**src/rtl/fetch_unit_pkg.sv**
```systemverilog
// Shared definitions for the instruction-fetch stage: jump codes and reset PC.
// Latency: n/a (types and constants only).
// Backpressure: n/a.
package fetch_unit_pkg;

    // Jump codes driven by the controller; codes 5..7 are unused and act as none
    typedef enum logic [2:0] {
        JUMP_NONE = 3'b000,
        JUMP_J    = 3'b001,
        JUMP_JAL  = 3'b010,
        JUMP_JR   = 3'b011,
        JUMP_JALR = 3'b100
    } jump_e;

    localparam logic [31:0] PC_RESET_DEFAULT = 32'h0000_3000;

    // Branch displacement: signed 16-bit word offset turned into a byte offset
    function automatic logic [31:0] branch_offset(input logic [15:0] imm);
        return {{14{imm[15]}}, imm, 2'b00};
    endfunction

endpackage

```
**src/rtl/fetch_unit_npc.sv**
```systemverilog
// Next-PC selector: jump > register jump > taken branch > sequential.
// Latency: purely combinational, zero cycles.
// Backpressure: none; the caller decides when to use the result.
module fetch_unit_npc
    import fetch_unit_pkg::*;
(
    input  logic [31:0] pc,
    input  logic [31:0] instr,
    input  logic [31:0] rs_data,
    input  logic [2:0]  jump,
    input  logic        ValidBr,
    output logic [31:0] npc,
    output logic        misalign
);

    // Opcode bits are not needed to form any target
    logic w_unused_opcode;
    assign w_unused_opcode = ^instr[31:26];

    // Select the next PC; unused jump codes fall through to branch/sequential
    always_comb begin
        npc      = pc + 32'd4;
        misalign = 1'b0;
        case (jump)
            JUMP_J, JUMP_JAL: begin
                npc = {pc[31:28], instr[25:0], 2'b00};
            end
            JUMP_JR, JUMP_JALR: begin
                npc      = {rs_data[31:2], 2'b00};
                misalign = |rs_data[1:0];
            end
            default: begin
                if (ValidBr) begin
                    npc = pc + branch_offset(instr[15:0]);
                end
            end
        endcase
    end

endmodule

```
**src/rtl/fetch_unit.sv**
```systemverilog
// Fetch stage: PC, IR, fetch counter and sticky misaligned-target flag.
// Latency: registers update on the same edge as their enable; im_addr/link follow pc combinationally.
// Backpressure: none; PCWr/IRWr from the controller are the only stalls.
module fetch_unit
    import fetch_unit_pkg::*;
#(
    parameter logic [31:0] PC_RESET = PC_RESET_DEFAULT,
    parameter int          IM_AW    = 10
)(
    input  logic             clk,
    input  logic             rst,
    input  logic             PCWr,
    input  logic             IRWr,
    input  logic             ValidBr,
    input  logic [2:0]       jump,
    input  logic [31:0]      rs_data,
    input  logic [31:0]      im_rdata,
    output logic [IM_AW-1:0] im_addr,
    output logic [31:0]      pc,
    output logic [31:0]      instr,
    output logic [31:0]      link,
    output logic [31:0]      instr_cnt,
    output logic             pc_err
);

    logic [31:0] r_pc;
    logic [31:0] r_instr;
    logic [31:0] r_cnt;
    logic        r_err;
    logic [31:0] w_npc;
    logic        w_misalign;

    fetch_unit_npc u_npc (
        .pc       (r_pc),
        .instr    (r_instr),
        .rs_data  (rs_data),
        .jump     (jump),
        .ValidBr  (ValidBr),
        .npc      (w_npc),
        .misalign (w_misalign)
    );

    // PC/IR/counter/flag update; reset wins over every enable on the same edge
    always_ff @(posedge clk) begin
        if (rst) begin
            r_pc    <= PC_RESET;
            r_instr <= 32'd0;
            r_cnt   <= 32'd0;
            r_err   <= 1'b0;
        end else begin
            if (PCWr) begin
                r_pc <= w_npc;
            end
            if (IRWr) begin
                r_instr <= im_rdata;
                r_cnt   <= r_cnt + 32'd1;
            end
            // Only a committed jr/jalr to a misaligned target raises the flag
            if (PCWr && w_misalign) begin
                r_err <= 1'b1;
            end
        end
    end

    assign pc        = r_pc;
    assign instr     = r_instr;
    assign instr_cnt = r_cnt;
    assign pc_err    = r_err;
    assign link      = r_pc;
    assign im_addr   = r_pc[IM_AW+1:2];

endmodule

```
**config.mk**
```make
export PLATFORM = ihp-sg13g2
export DESIGN_NAME = fetch_unit
export DESIGN_NICKNAME = d
export VERILOG_FILES = /design/src/rtl/fetch_unit_pkg.sv /design/src/rtl/fetch_unit_npc.sv /design/src/rtl/fetch_unit.sv
export SDC_FILE = /design/constraint.sdc
export NUM_CORES = 1
export LEC_CHECK = 0
export BUFFER_PORTS_ARGS = -buffer_cell sg13g2_buf_4
export CORE_MARGIN = 22
export CORE_UTILIZATION = 45
export CTS_CLUSTER_DIAMETER = 200
export CTS_CLUSTER_SIZE = 7
export DETAILED_ROUTE_END_ITERATION = 10
export HOLD_SLACK_MARGIN = 0.15
export PLACE_DENSITY_LB_ADDON = 0.3
export SLEW_MARGIN = 20
export SYNTH_ARGS = -nofsm -noshare
export SYNTH_HDL_FRONTEND = slang
export SYNTH_SLANG_ARGS = --single-unit
```
**constraint.sdc**
```tcl
create_clock -name clk -period 3.3 [get_ports clk]
set_clock_uncertainty 0.1 [all_clocks]
set_input_delay 0 -clock clk [delete_from_list [all_inputs] [get_ports clk]]
set_output_delay 0 -clock clk [all_outputs]
set_load 0.02 [all_outputs]
```
**ihp-sg13g2_excerpts/config.mk**
```make
# Excerpt of ihp-sg13g2/config.mk
# The design's config.mk overrides what is set with ?=.
export DONT_USE_CELLS += \
sg13g2_lgcp_1 \
sg13g2_sighold \
sg13g2_slgcp_1 \
sg13g2_dfrbp_2
export IO_PLACER_V ?= Metal2
export IO_PLACER_H ?= Metal3
export MIN_ROUTING_LAYER    ?= Metal2
export MAX_ROUTING_LAYER    ?= Metal5
```
**ihp-sg13g2_excerpts/tech.lef**
```lef
# Excerpt of ihp-sg13g2/lef/sg13g2_tech.lef
LAYER Metal1
  TYPE ROUTING ;
  DIRECTION HORIZONTAL ;
  PITCH 0.42 ;
  WIDTH 0.16 ;
END Metal1
LAYER Metal2
  TYPE ROUTING ;
  DIRECTION VERTICAL ;
  PITCH 0.48 ;
  WIDTH 0.20 ;
END Metal2
LAYER Metal3
  TYPE ROUTING ;
  DIRECTION HORIZONTAL ;
  PITCH 0.42 ;
  WIDTH 0.20 ;
END Metal3
LAYER Metal4
  TYPE ROUTING ;
  DIRECTION VERTICAL ;
  PITCH 0.48 ;
  WIDTH 0.20 ;
END Metal4
LAYER Metal5
  TYPE ROUTING ;
  DIRECTION HORIZONTAL ;
  PITCH 0.42 ;
  WIDTH 0.20 ;
END Metal5
# Excerpt of ihp-sg13g2/lef/sg13g2_stdcell.lef
SITE CoreSite
  CLASS CORE ;
  SIZE 0.48 BY 3.78 ;
END CoreSite
```
**ihp-sg13g2_excerpts/setRC.tcl**
```tcl
# Excerpt of ihp-sg13g2/setRC.tcl
# kohm/um and pF/um, for estimates until the routed wires are extracted.
set_layer_rc -layer Metal2 -resistance 2.53519E-03 -capacitance 1.69121E-04
set_layer_rc -layer Metal3 -resistance 1.54329E-03 -capacitance 1.82832E-04
set_layer_rc -layer Metal4 -resistance 6.31424E-04 -capacitance 1.66454E-04
set_layer_rc -layer Metal5 -resistance 6.84051E-04 -capacitance 8.57431E-05
set_wire_rc -signal -resistance 2.07259E-03 -capacitance 1.73072E-04
set_wire_rc -clock -resistance 2.48603E-03 -capacitance 1.44812E-04
```
**ihp-sg13g2_excerpts/cells.lib**
```liberty
/* Parts of the Liberty data used for synthesis and timing (excerpt, values as in the source). It
   holds, for a selection of cell families, the type with the most total area after synthesis (run
   1). Some cells of the worst setup path after layout (run 1) are included. Delay tables are given
   for some arcs of that path. Everything else is left out. */
/* ihp-sg13g2/lib/sg13g2_stdcell_typ_1p20V_25C.lib */
library (sg13g2_stdcell_typ_1p20V_25C) {
  delay_model : table_lookup;
  capacitive_load_unit (1,pf);
  leakage_power_unit : "1pW";
  time_unit : "1ns";
  voltage_unit : "1V";
  nom_temperature : 25;
  nom_voltage : 1.2;
  operating_conditions (sg13g2_stdcell_typ_1p20V_25C) {
    process : 1;
    temperature : 25;
    voltage : 1.2;
  }
  lu_table_template (TIMING_DELAY_7x7ds1) {
    variable_1 : input_net_transition;
    variable_2 : total_output_net_capacitance;
  }
  cell (sg13g2_buf_1) {
    area : 7.2576;
    cell_leakage_power : 110.317;
    pin (X) {
      direction : "output";
      function : "A";
      max_capacitance : 0.3;
    }
    pin (A) {
      direction : "input";
      capacitance : 0.00226339;
    }
  }
  cell (sg13g2_dfrbpq_1) {
    area : 48.9888;
    cell_leakage_power : 510.516;
    pin (Q) {
      direction : "output";
      function : "IQ";
      max_capacitance : 0.3;
    }
    pin (CLK) {
      direction : "input";
      capacitance : 0.00276968;
    }
    pin (D) {
      direction : "input";
      capacitance : 0.00141962;
    }
    pin (RESET_B) {
      direction : "input";
      capacitance : 0.00508666;
    }
    ff (IQ,IQN) {
      clear : "RESET_B'";
      clocked_on : "CLK";
      next_state : "D";
    }
  }
  cell (sg13g2_nand2_1) {
    area : 7.2576;
    cell_leakage_power : 81.2456;
    pin (Y) {
      direction : "output";
      function : "!(A*B)";
      max_capacitance : 0.3;
    }
    pin (A) {
      direction : "input";
      capacitance : 0.00288593;
    }
    pin (B) {
      direction : "input";
      capacitance : 0.00297812;
    }
  }
  cell (sg13g2_nand4_1) {
    area : 10.8864;
    pin (Y) {
      direction : "output";
      function : "!(A*B*C*D)";
      max_capacitance : 0.3;
      timing () {
        related_pin : "D";
        timing_sense : negative_unate;
        timing_type : combinational;
        cell_fall (TIMING_DELAY_7x7ds1) {
          index_1 ("0.0186, 0.0966, 0.174, 0.3294, 0.6408, 1.263, 2.5074");
          index_2 ("0.001, 0.0234, 0.039, 0.0648, 0.108, 0.18, 0.3");
          values ( \
            "0.0829563, 0.26089, 0.383439, 0.585524, 0.924268, 1.4886, 2.429", \
            "0.108794, 0.289985, 0.412895, 0.615797, 0.954387, 1.51909, 2.45905", \
            "0.1265, 0.313436, 0.436884, 0.639755, 0.978807, 1.54337, 2.48389", \
            "0.15249, 0.354015, 0.480567, 0.684932, 1.02435, 1.58912, 2.53059", \
            "0.187634, 0.422377, 0.557601, 0.77073, 1.11463, 1.68012, 2.62139", \
            "0.228723, 0.531543, 0.685669, 0.918641, 1.28188, 1.86062, 2.80524", \
            "0.284925, 0.693449, 0.885356, 1.15815, 1.56272, 2.18255, 3.1595" \
          );
        }
      }
    }
    pin (A) {
      direction : "input";
      capacitance : 0.00287103;
    }
    pin (B) {
      direction : "input";
      capacitance : 0.00301034;
    }
    pin (C) {
      direction : "input";
      capacitance : 0.00302907;
    }
    pin (D) {
      direction : "input";
      capacitance : 0.00299934;
    }
  }
  cell (sg13g2_nor2_1) {
    area : 7.2576;
    cell_leakage_power : 82.9235;
    pin (Y) {
      direction : "output";
      function : "!(A+B)";
      max_capacitance : 0.3;
    }
    pin (A) {
      direction : "input";
      capacitance : 0.00304068;
    }
    pin (B) {
      direction : "input";
      capacitance : 0.00291906;
    }
  }
  cell (sg13g2_nor3_2) {
    area : 16.3296;
    pin (Y) {
      direction : "output";
      function : "!(A+B+C)";
      max_capacitance : 0.6;
      timing () {
        related_pin : "B";
        timing_sense : negative_unate;
        timing_type : combinational;
        cell_rise (TIMING_DELAY_7x7ds1) {
          index_1 ("0.0186, 0.0966, 0.174, 0.3294, 0.6408, 1.263, 2.5074");
          index_2 ("0.001, 0.0468, 0.078, 0.1296, 0.216, 0.36, 0.6");
          values ( \
            "0.0646975, 0.269395, 0.406645, 0.633352, 1.01275, 1.64505, 2.69874", \
            "0.0892436, 0.298488, 0.43628, 0.663492, 1.04352, 1.67575, 2.72967", \
            "0.103805, 0.324675, 0.46273, 0.689967, 1.07028, 1.70316, 2.75697", \
            "0.121817, 0.374676, 0.516109, 0.744561, 1.12484, 1.75806, 2.81241", \
            "0.144463, 0.459076, 0.61494, 0.853322, 1.23753, 1.87139, 2.92623", \
            "0.178861, 0.584793, 0.771326, 1.04058, 1.44919, 2.09473, 3.1501", \
            "0.233236, 0.762208, 1.00207, 1.33103, 1.8054, 2.50736, 3.5984" \
          );
        }
      }
    }
    pin (A) {
      direction : "input";
      capacitance : 0.00575969;
    }
    pin (B) {
      direction : "input";
      capacitance : 0.0057518;
    }
    pin (C) {
      direction : "input";
      capacitance : 0.00557185;
    }
  }
  cell (sg13g2_xnor2_1) {
    area : 14.5152;
    cell_leakage_power : 194.767;
    pin (Y) {
      direction : "output";
      function : "!(A^B)";
      max_capacitance : 0.3;
    }
    pin (A) {
      direction : "input";
      capacitance : 0.00562179;
    }
    pin (B) {
      direction : "input";
      capacitance : 0.00508831;
    }
  }
}
```
======== After elaboration in Yosys (flattened, before gate mapping) ========
Cells that the tools add are included.
operators by class
  bitwise gates (word level) .............. 1
  equal/unequal tests ..................... 4
  add/subtract/negate cells ............... 3
  mux-type cells .......................... 3
  reductions and logical operators ........ 5
operator list
  kind                     count
  $pmux W32 S2             1
  $add A32 B1 Y32 const B  1
  $add A32 B3 Y32 const B  1
  $add A32 B32 Y32         1
  $mux W32                 1
  $eq A3 B2 Y1 const B     2
  $reduce_or A2 Y1         3
  $eq A3 B1 Y1 const B     1
  $eq A3 B3 Y1 const B     1
  $reduce_and A2 Y1        1
  $logic_and A1 B1 Y1      1
  $mux W1                  1
  $not A1 Y1               1
word-level totals
  flip-flop bits (word level) ............. 97
  output and inout bits ................... 139
  word-level logic and storage cells ...... 21

======== Depth between registers and ports, before layout ========
Gate-level depths: netlist (run 1).
  depth after elaboration ................. 4
  depth in mapped cells ................... 15
  gate-level depth less buffers ........... 10

======== Modules after synthesis ========
From an unflattened synthesis (run 1), not the netlist that was laid out.
second synthesis, totals
  cell total of the unflattened synthesis .. 924
  area, all modules ....................... 12717.4 um2
modules (own cells, without submodules)
  module          cells an instance  times used  area each (um2)  seq. area each (um2)
  fetch_unit      503                1           8437.0           4751.9
  fetch_unit_npc  421                1           4280.5           0.0

======== Least setup slack after synthesis (run 1) ========
OpenSTA, ideal clock, no wires.
  kind .................................... register to register
  start ................................... reg r_cnt[0] (netlist: instr_cnt[0])
  end ..................................... reg r_cnt[31] (netlist: instr_cnt[31])
  arrival time ............................ 1.983 ns
  data required time ...................... 3.080 ns
  setup slack ............................. 1.097 ns
  clock period less this slack ............ 2.203 ns
  setup time .............................. 0.120 ns
  stages on the path, launching flop included .. 14
  cell sequence ........................... dfrbpq_1 > nand4_1 > buf_4 > nor4_2 > nand4_1 > nor4_2 > nand4_1 > buf_4 > nor3_2 > and3_1 > buf_2 > nand4_1 > xor2_1 > nor2_2
on the way
  longest elaborated chain between the ends .. 1
RTL lines
  element                   RTL line          RTL
  start: declaration        fetch_unit.sv:28  logic [31:0] r_cnt;
  start signal: assignment  fetch_unit.sv:56  r_cnt <= r_cnt + 32'd1;
  $add A32 B1 Y32           fetch_unit.sv:56
No other way between the ends.
A chain may end at the register's enable or synchronous reset.

======== Final worst setup path (run 1) ========
Same ends and word-level chain as after synthesis.

======== Cells and area after synthesis (run 1), for the excerpt's cell types ========
cells by type
  library cell      count  area (um2)
  dfrbpq_1          95     4653.9
  buf_1             117    849.1
  nand2_1           89     645.9
  nor2_1            82     595.1
  xnor2_1           40     580.6
  nand4_1           17     185.1
  nor3_2            1      16.3
  other types (28)  446    4549.2
  total             887    12075.3

======== Slew, load and delay along the final worst setup path (run 1) ========
Loads are pin plus wire capacitance. Wire resistance can move a delay away from a plain table lookup.
launch
  kind .................................... register to register
  launch clock arrival .................... 0.2936 ns
arc by arc
  library cell  timing arc  edges         wire delay to the input (ns)  input slew (ns)  fanout  load (pF)  arc delay (ns)  output arrival (ns)
  dfrbpq_1      CLK to Q    rise to rise  0.0000                        0.0291           5       0.0250     0.2311          0.5247
  nand4_1       B to Y      rise to fall  0.0002                        0.1075           5       0.0225     0.2776          0.8026
  nor4_2        C to Y      fall to rise  0.0002                        0.2728           3       0.0145     0.2346          1.0374
  nand4_1       C to Y      rise to fall  0.0002                        0.1981           2       0.0153     0.2503          1.2879
  nor4_2        C to Y      fall to rise  0.0002                        0.2051           3       0.0160     0.2312          1.5192
  nand4_1       D to Y      rise to fall  0.0002                        0.2016           5       0.0236     0.3223          1.8416
  nor3_2        B to Y      fall to rise  0.0003                        0.2860           6       0.0309     0.2759          2.1178
  and3_1        B to X      rise to rise  0.0006                        0.2443           4       0.0236     0.2477          2.3661
  nand4_1       D to Y      rise to fall  0.0002                        0.1097           1       0.0083     0.1712          2.5375
  xor2_1        B to X      fall to fall  0.0001                        0.1354           1       0.0085     0.1439          2.6815
  nor2_2        B to Y      fall to rise  0.0001                        0.0842           1       0.0051     0.0628          2.7444
at the end point
  arrival time ............................ 2.7445 ns
  data required time ...................... 3.3752 ns
  setup slack ............................. 0.6308 ns

==> results of run 1 <==
-- repair_timing --
action                    in CTS  in global routing
resized for setup              0                  0
hold endpoints to repair      75                  0
hold buffers                 116                  0
-- worst max-delay path by stage --
stage                               from                          to  depth (start not counted)
2_1_floorplan  instr_cnt[0]$_SDFFE_PP0P_  instr_cnt[31]$_SDFFE_PP0P_                         13
3_3_place_gp   instr_cnt[0]$_SDFFE_PP0P_  instr_cnt[31]$_SDFFE_PP0P_                         10
3_5_place_dp   instr_cnt[0]$_SDFFE_PP0P_  instr_cnt[31]$_SDFFE_PP0P_                         10
4_1_cts        instr_cnt[0]$_SDFFE_PP0P_  instr_cnt[31]$_SDFFE_PP0P_                         10
5_1_grt        instr_cnt[1]$_SDFFE_PP0P_  instr_cnt[31]$_SDFFE_PP0P_                         10
6_report       instr_cnt[0]$_SDFFE_PP0P_  instr_cnt[31]$_SDFFE_PP0P_                         10
-- sequential cells by signal, summed over array words and instances (netlist names) --
register,cells
pc_err,1
instr_cnt,32
instr,32
link,30
-- stage by stage --
stage               cells  utilization  cell area, um^2  setup slack [ns]
global route         1268       0.6748            17950            0.3492
floorplan             984            -            12780             1.097
global placement     1134       0.5753            15300            0.8143
CTS                  1268       0.6748            17950            0.7152
detailed placement   1134       0.5753            15300            0.7244
finish               1268       0.6748            17950            0.6308
-- critical path, delay by kind of cell (launching register included) --
family / cells / cell delay (ns)
AND/OR/NAND/NOR: 9 / 2.07
flip-flops: 1 / 0.23
XOR/XNOR: 1 / 0.14
-- cells in the final DEF, fill, tap and decap left out, types with 2 or more instances in the layout --
cell type / instances
sg13g2_nor2b_1: 6
sg13g2_inv_1: 37
sg13g2_or4_1: 2
sg13g2_o21ai_1: 52
sg13g2_tiehi: 95
sg13g2_or2_1: 7
sg13g2_dlygate4sd3_1: 116
sg13g2_xor2_1: 15
sg13g2_and2_1: 21
sg13g2_nor2_1: 82
sg13g2_nand3b_1: 3
sg13g2_nand2_1: 89
sg13g2_nand4_1: 17
sg13g2_xnor2_1: 40
sg13g2_and3_1: 9
sg13g2_buf_4: 206
sg13g2_nor4_2: 2
sg13g2_a221oi_1: 32
sg13g2_a21oi_1: 63
sg13g2_nand3_1: 27
sg13g2_dfrbpq_1: 95
sg13g2_buf_16: 16
sg13g2_mux2_1: 8
sg13g2_nand2b_1: 45
sg13g2_nor4_1: 9
sg13g2_a22oi_1: 36
sg13g2_nor3_1: 26
sg13g2_tielo: 4
sg13g2_or3_1: 4
sg13g2_buf_1: 74
sg13g2_a21o_1: 23
sg13g2_and4_1: 2
-- area by class of cell --
type / count / area [um^2] / share of cell area
multi-input combinational: 622 / 6189 / 0.3447
timing repair buffer: 397 / 5431 / 0.3025
sequential: 95 / 4654 / 0.2592
clock inverter: 1 / 5.443 / 0.0003032
clock buffer: 17 / 749.3 / 0.04174
inverter: 37 / 206.8 / 0.01152
tie: 99 / 718.5 / 0.04002
-- metal layers --
layer	vias to the layer above	routed length, um
Metal5	-	46
Metal4	6	1824
Metal3	251	14170
Metal2	3292	18670
Metal1	3722	-
-- logic make-up (layout without fill, tap and decap cells) --
logic type	Yosys count	after routing	share of synthesized area
AO/OA/AOI/OAI	206	206	0.1814
flip-flops	95	95	0.3854
XOR/XNOR	55	55	0.06611
multiplexers	8	8	0.01202
AND/OR/NAND/NOR	353	353	0.2529
buffers and inverters	168	452	0.1010
other	2	99	0.001202
-- power by group through the flow --
stage	Combinational, mW	Sequential, mW	Clock (mW)
after detailed placement	0.501	1.68	0
final	0.604	1.67	1.09
after global placement	0.495	1.68	0
after global routing	0.652	1.67	1.14
after floorplan	0.276	1.69	0
after CTS	0.595	1.67	1.10
==> out/results.txt, run 1 <==
The run finished, with violations left. The final reports fail on max-fanout violations. In this run the critical register-to-register path is launched from instr_cnt[0]$_SDFFE_PP0P_. The final worst hold slack is 0.1671 ns, and the total half-perimeter wirelength after legalization and detailed placement is 25920 um.

The number of global-route vias before repair came out at 7421. The cell area after technology mapping is 0.01208 mm^2. The most common cell in the synthesized netlist is sg13g2_buf_1. The critical path endpoint category was a register.

The initialized floorplan defines 43 standard-cell rows. The tightest slew margin relative to the limit was 0.8147; the peak fanout along the critical path was 6. The tools report the peak ir drop on the vdd network as 0.007888 V. In this run the register-to-register setup slack is 0.63 ns.

The analysis attributes to net switching a power of 704.1 uW. The logs give 0.1071 for the total routing resource utilization after global routing and 411 for the iteration-0 DRC count of the detailed router. The largest individual stage delay along the critical path comes from the cell sg13g2_nand4_1. Fraction of final layout cells sized beyond drive strength 1: 0.1806.

At the worst endpoint, the arrival time is 2.74 ns. In this run the most used layer during global routing was Metal2. The tools report the end point of the worst hold path as instr[23]$_SDFFE_PP0P_.

The global-route Metal3 utilization came out at 0.1575. Measured in cells, the most critical reg-to-reg path has a length of 10. TritonCTS built the clock tree.

The logs give 0.323 for the share of power burned in the clock network and 52100 um for the first-pass GRT wire length. For the hold violation count in the final report, the log shows 0. The height of the chip works out to 207.8 um. By area the synthesized netlist is led by sg13g2_dfrbpq_1 39%, sg13g2_buf_1 7.0%, sg13g2_nand2_1 5.3%, sg13g2_nor2_1 4.9%, sg13g2_xnor2_1 4.8%.

The number of antenna diodes in the final layout is 0. The number of instances on the worst hold path is 4. The worst register-to-register path ends at instr_cnt[31]$_SDFFE_PP0P_. The count of antenna-violating nets left after detailed routing was 0; the total clock sinks was 95. Setup violations remaining at the end of the flow were counted as 0. The Metal2 usage is 0.2784, and the per-cell routed wire length is 27.37 um.

In this run the most critical hold path is launched from im_rdata[23]. Buffers inserted during clock tree synthesis total 17. The logs give 0.3854 for the sequential-to-total area share from yosys stat and 0.02660 mm^2 for the core area. The fraction of power consumed by combinational cells is 0.180.

The top-area cell type share of the netlist area came out at 0.3854. In this run the clock root is driven by a sg13g2_buf_8. The final RePlAce weighted congestion is 0.5703. The post-CTS clock slew at the launch and capture registers of the worst setup and hold paths is 0.03 ns, and the final setup TNS is 0 ns. The total power per unit cell area works out to 187.0 mW/mm^2. Setup repair after global routing left no endpoint under its margin. The synthesized flop and latch total is 95, and the required time of the worst setup path is 3.38 ns. The run gives 1341 as the final net count. The library cell with the largest summed area after synthesis was sg13g2_dfrbpq_1. The number of antenna violations at the first check in global routing was 0; the mean cell area of the mapped netlist was 13.62 um^2. By startpoint and endpoint, the worst setup path is classified as reg -> reg. The tools report the max-fanout violation count as 1. The worst path needs 2.669 ns of the cycle, external delays included. By instance count, the cell type seen most on the critical path is sg13g2_nand4_1.

The standby leakage power was 691.9 nW; the share of total power consumed by net switching was 0.2097. Entering global routing, the biggest net connects 17 pins. In this run the post-CTS setup repair buffer count came out at 0. No sink is reached through more buffers than the 2 on the longest clock path. In the synthesized netlist, the cells that appear most often are 117 x sg13g2_buf_1, 95 x sg13g2_dfrbpq_1, 89 x sg13g2_nand2_1, 82 x sg13g2_nor2_1, 63 x sg13g2_a21oi_1. The run gives 0.31 ns as the latest clock arrival within the worst-skew pair. Area added between synthesis and finish: 48.66%. The number of placed I/O pins came out at 211.

Synthesis warning total: 1. In the synthesized netlist the dominant register cell turns out to be sg13g2_dfrbpq_1. The count of filler cells inserted in the layout is 1293, and the slew at the pin closest to its max-slew limit is 0.4647 ns.

Share of the cycle needed by the critical path after routing: 0.8089. From left edge to right edge, the die measures 207.8 um. Across all layers, the routed design uses 7271 vias. The H-tree was split into 4 levels. The area of the die was 0.04319 mm^2; the number of unique standard cell types used by synthesis was 35. For the number of pins with negative max-slew slack in the final report, the log shows 0. Maximum single-stage delay on the critical path: 0.32 ns.

The post-synthesis cell count was 887; the power share of the sequential group was 0.497. The pre-antenna-repair detailed-routing pass consisted of 5 iterations. After detailed routing, the number of vias per cell comes to 5.734. For the routed wire length, the log shows 34710 um. For the Metal4 track demand over resource in global routing, the log shows 0.007184. STA classifies the critical path startpoint as a register. The initial core utilization came out at 0.4539.

For the total grt overflow, the log shows 0. The signal on the critical path passes through nand4_1, nor4_2, nand4_1, nor4_2, nand4_1, nor3_2, and3_1, nand4_1, xor2_1, nor2_2. The tap cell instance count is 0. The reported max-cap violation count came out at 0. In this run the worst hold path is classified as in -> reg.

The internal portion of the total power is 2.652 mW. Buffers placed on the I/O ports in this run total 206. Derived from the worst setup path, the maximum achievable clock frequency is 0.3746 GHz. After detailed routing, the number of remaining DRC violations is 0.

The design draws 3.357 mW.
Power figures use the tool's default switching activity.
==> run 2: changes to the inputs <==
clock period = 2.8 ns   (was 3.3 ns; I/O delays follow)
==> out/results.txt, run 2 (synthesized netlist as in run 1, its figures left out) <==
The run finished, with violations left. The final reports fail on max-fanout violations. The total power per unit cell area is 216.3 mW/mm^2, and the reported max-cap violation count is 0.

The die covers 0.04319 mm^2. The tightest slew margin relative to the limit was 0.8104. The antenna diode count was 0. The clock drives 95 sinks.

The number of pins with negative max-slew slack in the final report came out at 0. The post-CTS clock slew at the launch and capture registers of the worst setup and hold paths was 0.03 ns. Setup violations remaining at the end of the flow were counted as 0.

The clock tree synthesis step divided the H-tree into 4 levels. The most critical setup path has its startpoint at link[11]$_SDFFE_PP0P_. The critical path endpoint category was a register.

The region available for standard cell placement spans 0.02660 mm^2. Chip width: 207.8 um. The number of clock buffers added by TritonCTS is 17.

Dividing the detail-routed via count by the number of cells gives 5.861. The critical path ends at link[20]$_SDFFE_PP0P_. The final RePlAce weighted congestion is 0.5705, and the tap cell instance count is 0. Post-layout instance area: 0.01847 mm^2. The worst hold path belongs to the class in -> reg. The tools report the hold violation count in the final report as 0. The cell at the slowest stage of the critical path is sg13g2_dlygate4sd3_1.

The die is 207.8 um tall. The most numerous cell type found on the critical path is sg13g2_a221oi_1. The first detailed-routing pass ran for 5 iterations.

In this run the critical register-to-register path is captured at link[20]$_SDFFE_PP0P_. The run gives 0.6944 as the fraction of the core area covered by cells at the end of the flow. The count of buffers from port buffering is 206, and the cell count of the worst reg-to-reg path is 13. The critical path is of the reg -> reg type. TritonCTS built the clock tree. The number of antenna violations at the first check in global routing came out at 0.

The fraction of final layout cells sized beyond drive strength 1 was 0.1792. The first global-routing pass estimated 53820 um of wire. Summing all placed instances gives a cell area of 0.01529 mm^2. The number of global-route vias before repair was 7402; the area added between synthesis and finish was 52.97%.

The clock tree buffer depth was 2. The share of the cycle needed by the critical path after routing was 0.9543. In the layout the commonest cells are 206 x sg13g2_buf_4, 147 x sg13g2_dlygate4sd3_1, 95 x sg13g2_dfrbpq_1, 95 x sg13g2_tiehi, 89 x sg13g2_nand2_1. Clock tree synthesis selected as its root buffer the cell sg13g2_buf_8. The highest achievable clock rate came out at 0.3742 GHz. Most common library cell in the layout ignoring fill and taps: sg13g2_buf_4.

The analysis attributes to cell leakage a power of 674.6 nW. STA classifies the critical path startpoint as a register. After detailed routing, the average wire length per cell comes to 27.64 um. The total routing resource utilization after global routing was 0.1108; the latest clock arrival within the worst-skew pair was 0.30 ns.

The run gives 2.88 ns as the required time of the worst setup path. The clock period minus worst slack is 2.672 ns, and the count of antenna-violating nets left after detailed routing is 0. The max-fanout violation count is 1. STA puts the critical path data arrival time at 2.76 ns. The run gives 35930 um as the routed wire length. After the first detailed-routing iteration, the DRC count stood at 572.

In this run the register-to-register setup slack is 0.13 ns. The number of core rows was 43; the maximum single-stage delay on the critical path was 0.40 ns. Walking the worst path, the cells encountered are buf_1, nand2_1, a21o_1, a221oi_1, nand4_1, or3_1, a221oi_1, buf_2, or2_1, xnor2_1, nand2_1, a221oi_1, dlygate4sd3_1. For the pin with the worst max-slew slack, the measured transition is 0.4755 ns. The peak ir drop on the vdd network is 0.004770 V. The remaining routing DRC violations is 0.

Global routing finished with a remaining overflow of 0. For the number of placed I/O pins, the log shows 211. The tools report the critical register-to-register path startpoint as link[11]$_SDFFE_PP0P_.

The number of vias after detailed routing is 7619, and the peak fanout along the critical path is 7. The total half-perimeter wirelength after legalization and detailed placement is 25580 um, and the initial core utilization is 0.4539. For this run, the post-layout net count is 1373.

Entering global routing, the biggest net connects 17 pins.
-- run 2: critical path: cells and delay by family (launching register included) --
family	cells	cell delay, ns
AND/OR/NAND/NOR	5	0.75
buffers and inverters	3	0.71
AO/OA/AOI/OAI	4	0.65
flip-flops	1	0.25
XOR/XNOR	1	0.11
-- run 2: timing repair --
action                                 4_1_cts  5_1_grt
hold buffers                               147        0
setup buffers                                0        3
gates resized for setup                      0        0
setup endpoints to repair                    0        4
endpoints found under the hold margin       74        0
-- run 2: area by class of cell --
type / instances / area (um^2)
Fill cell: 1265 / 8130
Multi-Input combinational cell: 622 / 6189
Timing Repair Buffer: 429 / 5951
Sequential cell: 95 / 4654
Clock buffer: 17 / 749.3
Tie cell: 99 / 718.5
Inverter: 37 / 206.8
Clock inverter: 1 / 5.443
-- run 2: worst min path at each step --
stage                             from                      to  slack (ns)  cells past startpoint
after floorplan            im_rdata[0]   instr[0]$_SDFFE_PP0P_        0.01                      2
after detailed placement           rst   link[14]$_SDFFE_PP0P_        0.07                      2
final                     im_rdata[14]  instr[14]$_SDFFE_PP0P_        0.18                      4
after global placement             rst   link[14]$_SDFFE_PP0P_        0.07                      2
after global routing      im_rdata[14]  instr[14]$_SDFFE_PP0P_        0.16                      4
after CTS                 im_rdata[14]  instr[14]$_SDFFE_PP0P_        0.15                      4
-- run 2: power breakdown --
part           internal [mW]  switching, mW  total [mW]
sequential              1.91         0.0559        1.97
combinational          0.387          0.359       0.746
clock                  0.856          0.427        1.28
total                   3.15          0.842        4.00
-- run 2: metal layers --
metal   track usage  wire length (um)  part of all wire  vias to the layer above
Metal3       0.1581             14650              0.41                      316
Metal5            0                 0                 0                        -
Metal4     0.003019              1908             0.053                        0
Metal1            -                 -                 -                     3788
Metal2       0.2986             19370              0.54                     3515
-- run 2: per-stage QoR --
step | setup WS (ns) | total power, mW | TNS, ns | hold slack [ns] | instances
2_1_floorplan | 0.5967 | 2.314 | 0 | 0.009923 | 984
4_1_cts | 0.09711 | 3.993 | 0 | 0.1519 | 1297
6_report | 0.1279 | 3.996 | 0 | 0.1776 | 1300
3_5_place_dp | 0.1838 | 2.570 | 0 | 0.07194 | 1132
3_3_place_gp | 0.2964 | 2.561 | 0 | 0.07470 | 1132
5_1_grt | -0.005359 | 4.129 | -0.005359 | 0.1586 | 1300
==> run 3: changes to the inputs <==
CORE_UTILIZATION = 35   (was 45)
==> out/results.txt, run 3 (synthesized netlist as in run 1, its figures left out) <==
The flow ran to the end, but the final reports show violations. The checks that failed: max-fanout violations. The die is 229.8 um wide. Remaining routing DRC violations: 0. The congestion estimate from routability-driven global placement came to 0.5572. The number of global-route vias before repair was 7496.

The post-CTS clock slew at the launch and capture registers of the worst setup and hold paths came out at 0.03 ns. TritonCTS built the clock tree. The initial core utilization was 0.3592; the wire length the detailed router placed on Metal2 was 19280 um. The initialized floorplan defines 48 standard-cell rows. Tap insertion was completed with 0 tapcells. The worst-case IR drop observed on VDD is 0.003466 V.

The total power per unit cell area was 212.2 mW/mm^2. Summed over all failing endpoints, the final setup total negative slack is 0 ns. Setup repair after global routing left no endpoint under its margin.

The area of the die is 0.05279 mm^2, and the clock period minus worst slack is 2.614 ns. The tools report the max-fanout violation count as 1. The total half-perimeter wirelength after legalization and detailed placement was 26950 um; the per-cell routed wire length was 26.95 um.

The logs give 95 for the total clock sinks and 4.017 mW for the overall power consumption. Wire segments on Metal4 add up to 1096 um in the final route. The clock reaches the later pin of the worst-skew pair after 0.30 ns.

The logs give 0.006218 mm^2 for the area of the multi-input gates and 0 for the final-report setup violation count. The iteration-0 DRC count of the detailed router came out at 389. After detailed routing, the Metal3 layer carries 15510 um of wire. The routed layout has 7442 vias. The type of the tightest min-delay check is in -> reg. Across the run, the number of max-cap violations was 0. The final net count was 1405. The area added between synthesis and finish is 56.75%. The first TritonRoute pass finished after 5 iterations.

The area occupied by registers is 0.004654 mm^2, and the placed cell count is 1139. The number of pins with negative max-slew slack in the final report is 0. The run gives 2.69 ns as the data arrival time of the critical path. CTS built an H-tree with a depth of 4.

For the number of antenna violations at the first check in global routing, the log shows 0. The library cell used most frequently in the layout, excluding fill and tap cells, is sg13g2_buf_4. Entering global routing, the biggest net connects 17 pins. Root buffer cell: sg13g2_buf_8. The logs give 0 for the antenna diode count and 53550 um for the first-pass GRT wire length.

The fraction of final layout cells sized beyond drive strength 1 was 0.1764. Leaving out fill and tap cells, the most frequent cells in the layout are 207 x sg13g2_buf_4, 168 x sg13g2_dlygate4sd3_1, 95 x sg13g2_dfrbpq_1, 95 x sg13g2_tiehi, 89 x sg13g2_nand2_1. The run gives 0.7897 as the tightest slew margin relative to the limit.

In this run the deepest clock path goes through 2 buffers. The total routing resource utilization after global routing was 0.08997. The run gives 211 as the number of placed I/O pins. Derived from the worst setup path, the maximum achievable clock frequency is 0.3826 GHz. In this run the vertical extent of the chip is 229.8 um. For the pin with the worst max-slew slack, the measured transition is 0.5273 ns. The share of the cycle needed by the critical path after routing was 0.9335; the count of buffers from port buffering was 206. In this run the remaining antenna-violating nets after routing total 0.

For the worst setup path, the data required time is 2.88 ns. For this design the static power due to leakage is 1077 nW. The hold violation count in the final report is 0, and the final cell count without fillers is 1332.

TritonCTS created 17 clock buffers. The worst setup path is launched from a register. Wires add up to 35900 um.

The worst setup path is of the reg -> reg kind. The peak fanout along the critical path is 7. The worst setup path is captured at a register. Global routing finished with a remaining overflow of 0. The logs give 1852 for the count of filler cells inserted in the layout and 0.03362 mm^2 for the core area. In the routed layout, each cell is associated on average with a via count of 5.587.
## run 3: through the flow
step / cell area (um^2) / hold WS (ns) / setup slack (ns) / util
finish: 18930 / 0.1777 / 0.1863 / 0.5631
global route: 18930 / 0.1976 / 0.01730 / 0.5631
CTS: 18840 / 0.1681 / 0.08543 / 0.5604
detailed placement: 15340 / 0.07985 / 0.1122 / 0.4564
global placement: 15340 / 0.07600 / 0.2557 / 0.4564
floorplan: 12780 / 0.009923 / 0.5967 / -
## run 3: path summary, 6_finish.rpt
path                                           start  cells after the start  slack [ns]                     to
worst max-delay path            link[2]$_SDFFE_PP0P_                     12        0.19  link[26]$_SDFFE_PP0P_
worst min register to register   pc_err$_SDFFE_PP0P_                      2        0.19    pc_err$_SDFFE_PP0P_
worst max register to register  link[2]$_SDFFE_PP0P_                     12        0.19  link[26]$_SDFFE_PP0P_
worst min-delay path                            PCWr                      4        0.18  link[11]$_SDFFE_PP0P_
## run 3: area by class of cell
class | count | area share
multi-input cells | 622 | 0.3285
repair buffers | 461 | 0.3369
clock buffers | 17 | 0.03959
flip-flops and latches | 95 | 0.2459
tie cells | 99 | 0.03796
inverters | 37 | 0.01093
clock inverters | 1 | 0.0002875
## run 3: repair_timing
| action | in CTS | in global routing |
|---|---|---|
| hold buffers | 168 | 0 |
| hold endpoints to repair | 78 | 0 |
| setup buffers | 0 | 7 |
| gates resized for setup | 0 | 3 |
| endpoints found under the setup margin | 0 | 10 |
## run 3: per-layer routing
| layer | global-route usage | up-vias | part of all wire |
|---|---|---|---|
| Metal5 | 0 | - | 0.00042 |
| Metal4 | 0.001606 | 2 | 0.031 |
| Metal3 | 0.1387 | 182 | 0.43 |
| Metal2 | 0.2300 | 3406 | 0.54 |
| Metal1 | - | 3852 | - |
## run 3: report_power, final
| group | internal, mW | switching [mW] |
|---|---|---|
| sequential | 1.91 | 0.0572 |
| clock | 0.856 | 0.429 |
| combinational | 0.406 | 0.358 |
## run 3: critical path: stages, from the launching register on
cell	delay, ns
sg13g2_dfrbpq_1	0.24
sg13g2_buf_1	0.17
sg13g2_nand4_1	0.17
sg13g2_nand4_1	0.13
sg13g2_a22oi_1	0.13
sg13g2_and2_1	0.18
sg13g2_or3_1	0.23
sg13g2_a221oi_1	0.23
sg13g2_or2_1	0.18
sg13g2_mux2_1	0.19
sg13g2_o21ai_1	0.09
sg13g2_a221oi_1	0.09
sg13g2_dlygate4sd3_1	0.39
